===== config.mk =====
export PLATFORM = ihp-sg13g2
export DESIGN_NAME = alu_cmd_sequencer
export DESIGN_NICKNAME = d
export VERILOG_FILES = /design/src/rtl/alu_cmd_sequencer.sv
export SDC_FILE = /design/constraint.sdc
export NUM_CORES = 1
export LEC_CHECK = 0
export BUFFER_PORTS_ARGS = -buffer_cell sg13g2_buf_4
export CORE_ASPECT_RATIO = 2
export CORE_UTILIZATION = 63
export CTS_CLUSTER_DIAMETER = 150
export CTS_CLUSTER_SIZE = 7
export DETAILED_ROUTE_END_ITERATION = 10
export GPL_ROUTABILITY_DRIVEN = 0
export MAX_ROUTING_LAYER = Metal4
export PLACE_DENSITY_LB_ADDON = 0.08
export SYNTH_ARGS = -nofsm -noshare
export SYNTH_HDL_FRONTEND = slang
export SYNTH_SLANG_ARGS = --single-unit
export TNS_END_PERCENT = 10

===== constraint.sdc =====
create_clock -name clk -period 1.9 [get_ports clk]
set_input_delay 0.095 -clock clk [delete_from_list [all_inputs] [get_ports clk]]
set_output_delay 0.095 -clock clk [all_outputs]
set_load 0.02 [all_outputs]

===== src/rtl/alu_cmd_sequencer.sv =====
// alu_cmd_sequencer: queues ALU commands, runs each against an external ALU using a 4-entry regfile, returns results.
// Define ALU_XCHECK_EN to flag ALU outputs whose Zero/SLT flags disagree with the result.
module alu_cmd_sequencer #(
    parameter int DATA_W     = 4,
    parameter int FIFO_DEPTH = 4
) (
    input  logic              clk,
    input  logic              rst_n,
    input  logic              cmd_valid,
    output logic              cmd_ready,
    input  logic [2:0]        cmd_op,
    input  logic [1:0]        cmd_rd,
    input  logic [1:0]        cmd_rs1,
    input  logic [1:0]        cmd_rs2,
    input  logic [DATA_W-1:0] cmd_imm,
    output logic [DATA_W-1:0] alu_a,
    output logic [DATA_W-1:0] alu_b,
    output logic [2:0]        alu_opcode,
    input  logic [DATA_W-1:0] alu_result,
    input  logic              alu_slt,
    input  logic              alu_zero,
    output logic              rsp_valid,
    input  logic              rsp_ready,
    output logic [DATA_W-1:0] rsp_result,
    output logic              rsp_slt,
    output logic              rsp_zero,
    output logic              rsp_err
);
    localparam int AW = $clog2(FIFO_DEPTH);
    localparam int CW = DATA_W + 9;
    localparam logic [2:0] OP_SLT   = 3'b101;
    localparam logic [2:0] OP_LOADI = 3'b110;
    localparam logic [2:0] OP_ILL   = 3'b111;

    typedef enum logic [1:0] {IDLE, EXEC, RESP} state_t;

    state_t            state;
    logic [CW-1:0]     fifo_mem [FIFO_DEPTH];
    logic [AW:0]       wr_ptr, rd_ptr;
    logic [CW-1:0]     head;
    logic [2:0]        h_op;
    logic [1:0]        h_rd, h_rs1, h_rs2;
    logic [DATA_W-1:0] h_imm;
    logic              push, pop, empty;
    logic [DATA_W-1:0] rf [4];
    logic [2:0]        cur_op;
    logic [1:0]        cur_rd;
    logic [DATA_W-1:0] cur_imm;
    logic              is_load, is_ill, x_err;

    assign empty     = wr_ptr == rd_ptr;
    assign cmd_ready = !(wr_ptr[AW] != rd_ptr[AW] && wr_ptr[AW-1:0] == rd_ptr[AW-1:0]);
    assign push      = cmd_valid && cmd_ready;
    assign pop       = state == IDLE && !empty;
    assign head      = fifo_mem[rd_ptr[AW-1:0]];
    assign h_op      = head[CW-1 -: 3];
    assign h_rd      = head[CW-4 -: 2];
    assign h_rs1     = head[CW-6 -: 2];
    assign h_rs2     = head[CW-8 -: 2];
    assign h_imm     = head[DATA_W-1:0];
    assign is_load   = cur_op == OP_LOADI;
    assign is_ill    = cur_op == OP_ILL;

`ifdef ALU_XCHECK_EN
    assign x_err = !is_load && !is_ill &&
                   ((alu_zero != (alu_result == '0)) ||
                    (cur_op == OP_SLT ? (alu_slt != alu_result[0] || alu_result[DATA_W-1:1] != '0) : alu_slt));
`else
    assign x_err = 1'b0;
`endif

    always_ff @(posedge clk) begin
        if (push) fifo_mem[wr_ptr[AW-1:0]] <= {cmd_op, cmd_rd, cmd_rs1, cmd_rs2, cmd_imm};
    end

    // Operands are latched at pop; the previous write-back always lands first since RESP separates EXECs.
    always_ff @(posedge clk or negedge rst_n) begin
        if (!rst_n) begin
            state      <= IDLE;
            wr_ptr     <= '0;
            rd_ptr     <= '0;
            cur_op     <= '0;
            cur_rd     <= '0;
            cur_imm    <= '0;
            alu_a      <= '0;
            alu_b      <= '0;
            alu_opcode <= '0;
            rsp_valid  <= 1'b0;
            rsp_result <= '0;
            rsp_slt    <= 1'b0;
            rsp_zero   <= 1'b0;
            rsp_err    <= 1'b0;
            for (int i = 0; i < 4; i++) rf[i] <= '0;
        end else begin
            if (push) wr_ptr <= wr_ptr + (AW+1)'(1);
            if (pop) rd_ptr <= rd_ptr + (AW+1)'(1);
            case (state)
                IDLE: if (pop) begin
                    cur_op     <= h_op;
                    cur_rd     <= h_rd;
                    cur_imm    <= h_imm;
                    alu_a      <= rf[h_rs1];
                    alu_b      <= rf[h_rs2];
                    alu_opcode <= h_op;
                    state      <= EXEC;
                end
                EXEC: begin
                    rsp_valid  <= 1'b1;
                    rsp_result <= is_ill ? '0 : is_load ? cur_imm : alu_result;
                    rsp_slt    <= is_ill || is_load ? 1'b0 : alu_slt;
                    rsp_zero   <= is_ill ? 1'b0 : is_load ? cur_imm == '0 : alu_zero;
                    rsp_err    <= is_ill || x_err;
                    if (!is_ill) rf[cur_rd] <= is_load ? cur_imm : alu_result;
                    state      <= RESP;
                end
                RESP: if (rsp_ready) begin
                    rsp_valid <= 1'b0;
                    state     <= IDLE;
                end
                default: state <= IDLE;
            endcase
        end
    end
endmodule

# --- After elaboration in Yosys (flattened, before gate mapping) ---
# Memories as Yosys holds them, arrays and structs flattened.
# Cells that the tools add are included.
classes:
  addsub: 2
  n_lt_le_gt_ge: 4
  eq_ne: 9
  n_mux: 21
  n_bitwise: 4
  n_reduce_logical: 14
ops:
  columns: ["cell", "count"]
  rows:
  - ["$mux W4", 7]
  - ["$bmux W4 S2", 2]
  - ["$bwmux W16", 1]
  - ["$ge A3 B3 Y1 const B", 3]
  - ["$not A2 Y3", 3]
  - ["$demux W4 S2", 1]
  - ["$reduce_and A2 Y1", 4]
  - ["$add A3 B1 Y3 const B", 2]
  - ["$eq A3 B3 Y1 const B", 2]
  - ["$mux W1", 6]
  - ["$pmux W2 S3", 1]
  - ["$logic_and A1 B1 Y1", 4]
  - ["$logic_not A4 Y1", 1]
  - ["$mux W2", 2]
  - ["$ne A2 B2 Y1 const B", 2]
  - ["$eq A3 B3 Y1", 1]
  - ["$lt A3 B1 Y1 const B", 1]
  - ["$eq A2 B1 Y1 const B", 1]
  - ["$eq A2 B2 Y1", 1]
  - ["$eq A2 B2 Y1 const B", 1]
  - ["$logic_not A1 Y1", 2]
  - ["$logic_not A2 Y1", 1]
  - ["$pmux W1 S2", 1]
  - ["$reduce_bool A2 Y1", 1]
  - ["3 further kinds", 3]
totals:
  ff_bits: 49
  ram_bits: 52
  output_inout_bits: 20
  word_cells: 72
  n_memories: 1
memory_table:
  columns: ["name", "depth", "word_bits", "rd", "rd_clocked_by_memory_dff", "wr", "line_no", "source"]
  rows:
  - ["fifo_mem", 4, 13, 1, 0, 1, "38", "logic [CW-1:0] fifo_mem [FIFO_DEPTH];"]

# --- Depth between registers and ports, before layout ---
depth:
  depth_word: 6
  mapped_depth: 8
  mapped_depth_nobuf: 5

# --- Worst setup path before layout ---
# No wires, ideal clock.
synth_timing:
  path_kind: "flip-flop to flip-flop"
  start: "register rd_ptr[0]"
  end: "memory fifo_mem[3][10] (netlist name)"
  setup_time_ns: 0.122
  arrival_time_ns: 1.027
  required_time_ns: 1.778
  setup_slack_ns: 0.751
  stages_incl_launch_ff: 9
  synth_period_minus_slack_ns: 1.149
  path_cell_list: "dfrbpq_1 -> buf_16 -> xnor2_1 -> and3_2 -> inv_4 -> nand4_1 -> buf_4 -> buf_8 -> mux2_1"
synth_via:
  elab_chain_len: 6
synth_lines:
  columns: ["item", "line_no", "source"]
  rows:
  - ["start, declared", "39", "logic [AW:0] wr_ptr, rd_ptr;"]
  - ["start signal, assigned", "96", "if (pop) rd_ptr <= rd_ptr + (AW+1)'(1);"]
  - ["$eq A2 B2 Y1", "52", "assign cmd_ready = !(wr_ptr[AW] != rd_ptr[AW] && wr_ptr[AW-1:0] == rd_ptr[AW-1:0]);"]
  - ["$logic_and A1 B1 Y1", "52", null]
  - ["$logic_not A1 Y1", "52", null]
  - ["via cmd_ready", "10", "output logic cmd_ready,"]
  - ["$logic_and A1 B1 Y1", "53", "assign push = cmd_valid && cmd_ready;"]
  - ["$mux W1", "73", "if (push) fifo_mem[wr_ptr[AW-1:0]] <= {cmd_op, cmd_rd, cmd_rs1, cmd_rs2, cmd_imm};"]
  - ["$mux W1 (implied by the code)", "73", null]
  - ["end, declared", "38", null]
# The timed path passes the listed nets, and every way through them passes these cells.

# --- Worst setup path in the final report ---
layout_timing:
  start: "register rd_ptr[0]"
  end: "memory fifo_mem[1][0] (netlist name)"
layout_via:
  elab_chain_len: 6
layout_lines:
  columns: ["item", "line_no"]
  rows:
  - ["$eq A2 B2 Y1", "52"]
  - ["$logic_and A1 B1 Y1", "52"]
  - ["$logic_not A1 Y1", "52"]
  - ["$logic_and A1 B1 Y1", "53"]
  - ["$mux W1", "73"]
  - ["$mux W1 (implied by the code)", "73"]
# No other way between the ends.

==> metrics <==
Buffers on Ports 42; drt pass-1 iters 4; Synth Register Bits 101; Metal2 wire length 7.69 mm; hold path startpoint alu_zero; setup violators final 0; cell with the most instances after synthesis dfrbpq_1; share of the synthesized area in the top cell type 59.9%; site row count 42; Post-synth top flop dfrbpq_1; ratio of cells with drive above 1 in the final layout 14.8%; crit path cell chain xnor2_1, and3_2, inv_4, nand4_1, buf_1, buf_1, mux2_1; largest net degree at the start of global routing 17; Max Cap Viol 0; H-tree Lvls 4; CP Class register to register; Worst Path Arrival 1710 ps; vias in the first global route 2735; initial core utilization 64.5%; largest cells by area after synthesis dfrbpq_1 (60%), mux2_1 (20%), mux4_1 (9.7%); post-CTS setup buffers 0; number of buffers created by CTS 17; final WL 12.2 mm; design area 10200 sq um; Yosys Warn Count 1; synth cell count leaders dfrbpq_1 (101), mux2_1 (89), mux4_1 (21); maximum clock insertion buffer count 2; P_leak 256 nW; Vias 2519; post-DP HPWL 9.41 mm; CTS tree done; fin crit period 1530 ps; pwr/cell area 957 nW/um^2; worst setup margin 366 ps; final max-slew violation count 0; clock slew at reported path FFs 30 ps; Hold Path Depth 3; Worst Skew 4.97 ps; RSZ-0062 raised after global routing no; DR WL Metal4 95 microns; Metal3 WL post-DR 4.37 mm; worst-skew pair later-pin latency 300 ps; crit-path most repeated cell buf_1; clock tree sinks 101; max incr delay on CP 310 ps; register area 4950 sq um; Peak VDD IR 5.34 mV; count of cell types in the netlist 29; I/O pins 43; GRT Util Overall 11.1%; cell family with most CP delay buffers and inverters; Cells after Synth 287; Placed Area 9140 sq um; first-pass GRT wire length 19.7 mm; post-route ant nets 0; nets 446; full die area 22800 sq um; ANT cells 0; setup_tns 0 ps; Setup crit start rd_ptr[0]; Fillers 443; reg2reg start rd_ptr[0]; via density per instance 5.83; Setup WS pre-CTS 361 ps; WP buf/inv 3; measured slew at the worst slew-check pin 457 ps; routed len/inst 28.2 microns; Root Driver buf_8; area leader, netlist dfrbpq_1; Worst setup EP type register; Core Area 12800 sq um; Tapcell Cnt 0; Crit Path Max Fanout 8; Max Fclk 652 MHz; area of the multi-input gates 2980 sq um; slowest CP cell dfrbpq_1; Fin Hold WS 43.8 ps; P&R area growth vs syn 23.7%; Mean Syn Cell Area 28.8 sq um; Slew headroom 81.8%; worst hold path type input pin to register; sequential area share after synthesis 59.9%; failing checks max-fanout violations; critical path depth 7; critical path launch point type register; Crit path required time 2080 ps; final clock period utilization by the worst path 80.7%; FF-to-FF path depth 7; synthesized area 8250 sq um; Die W 116 microns; run status complete, but fails checks; Remaining Overflow, GRT 0; Die H 197 microns; # DRC 0; Hold Fails Final Rpt 0; Iter 0 DRT Violations 117; initial antenna violation count 0; max-fanout violation count 1
==> cell families after synthesis <==
group	share of synthesized area (%)
AO/OA/AOI/OAI	1.76
buffers and inverters	3.91
multiplexers	29.3
other	0.0879
flip-flops	59.9
AND/OR/NAND/NOR	3.45
XOR/XNOR	1.58
==> worst reg2reg max path: cells and delay by family, from the launching register on <==
kind,cells,stage delay (ps)
and+or+nand+nor,2,260
buffers and inverters,3,490
xor gates and xnor gates,1,150
DFF,1,310
muxes,1,200
==> path summary, 6_finish.rpt <==
check / endpoint / slack [ps]
max: fifo_mem[1][0] / 370
min: rsp_zero / 40
max reg2reg: fifo_mem[1][0] / 370
min reg2reg: rd_ptr[2] / 290
max in group asynchronous: rf[6] / 900
min in group asynchronous: rsp_valid / 380
==> through the flow <==
step                      instances  utilization [%]  total power, mW
after global placement          388             71.4             7.82
after floorplan                 338                -             7.26
after CTS                       432             79.7             9.84
final                           432             79.7             9.76
after detailed placement        388             71.4             7.90
after global routing            432             79.7             10.2
==> flip-flops by register name, summed over array words and instances, names as in the netlist <==
register / cells
alu_b: 4
rsp_err: 1
cur_op: 3
rd_ptr: 3
fifo_mem: 52
state: 2
rsp_zero: 1
rsp_valid: 1
cur_rd: 2
wr_ptr: 3
alu_a: 4
rf: 16
rsp_slt: 1
rsp_result: 4
cur_imm: 4
==> layer usage <==
layer   vias up  part of all wire [%]  track usage [%]
Metal5        -                     0                -
Metal4        0                  0.78                0
Metal3       25                    36             9.91
Metal2     1104                    63             23.8
Metal1     1390                     -                -
==> cell type report <==
| class | count | area share [%] |
|---|---|---|
| flip-flops and latches | 101 | 48.5 |
| inverters | 8 | 0.480 |
| clock inverters | 11 | 0.587 |
| tie cells | 52 | 3.70 |
| multi-input cells | 161 | 29.2 |
| repair buffers | 82 | 10.3 |
| clock buffers | 17 | 7.34 |
==> where the power goes <==
| group | switching, mW | internal, mW |
|---|---|---|
| registers | 0.469 | 4.42 |
| clock network | 0.609 | 1.28 |
| logic | 1.09 | 1.90 |
==> placed cells by master, fill, tap and decap left out, drive strengths merged, types with 3 or more instances in the layout <==
cell         netlist  routed
and2               5       5
a21o               5       5
mux2              89      89
buf               16      83
nor2               4       4
tiehi              1      52
xnor2              8       8
nand4              4       4
mux4              21      21
dfrbpq           101     101
inv                8      19
dlygate4sd3        0      16
nand3b             3       3
nand2              4       4
a21oi              4       4
==> repair_timing <==
action,CTS,global route
hold buffers,16,0
hold endpoints to repair,45,0
gates resized for setup,0,0
(Power assumes the default switching activity.)
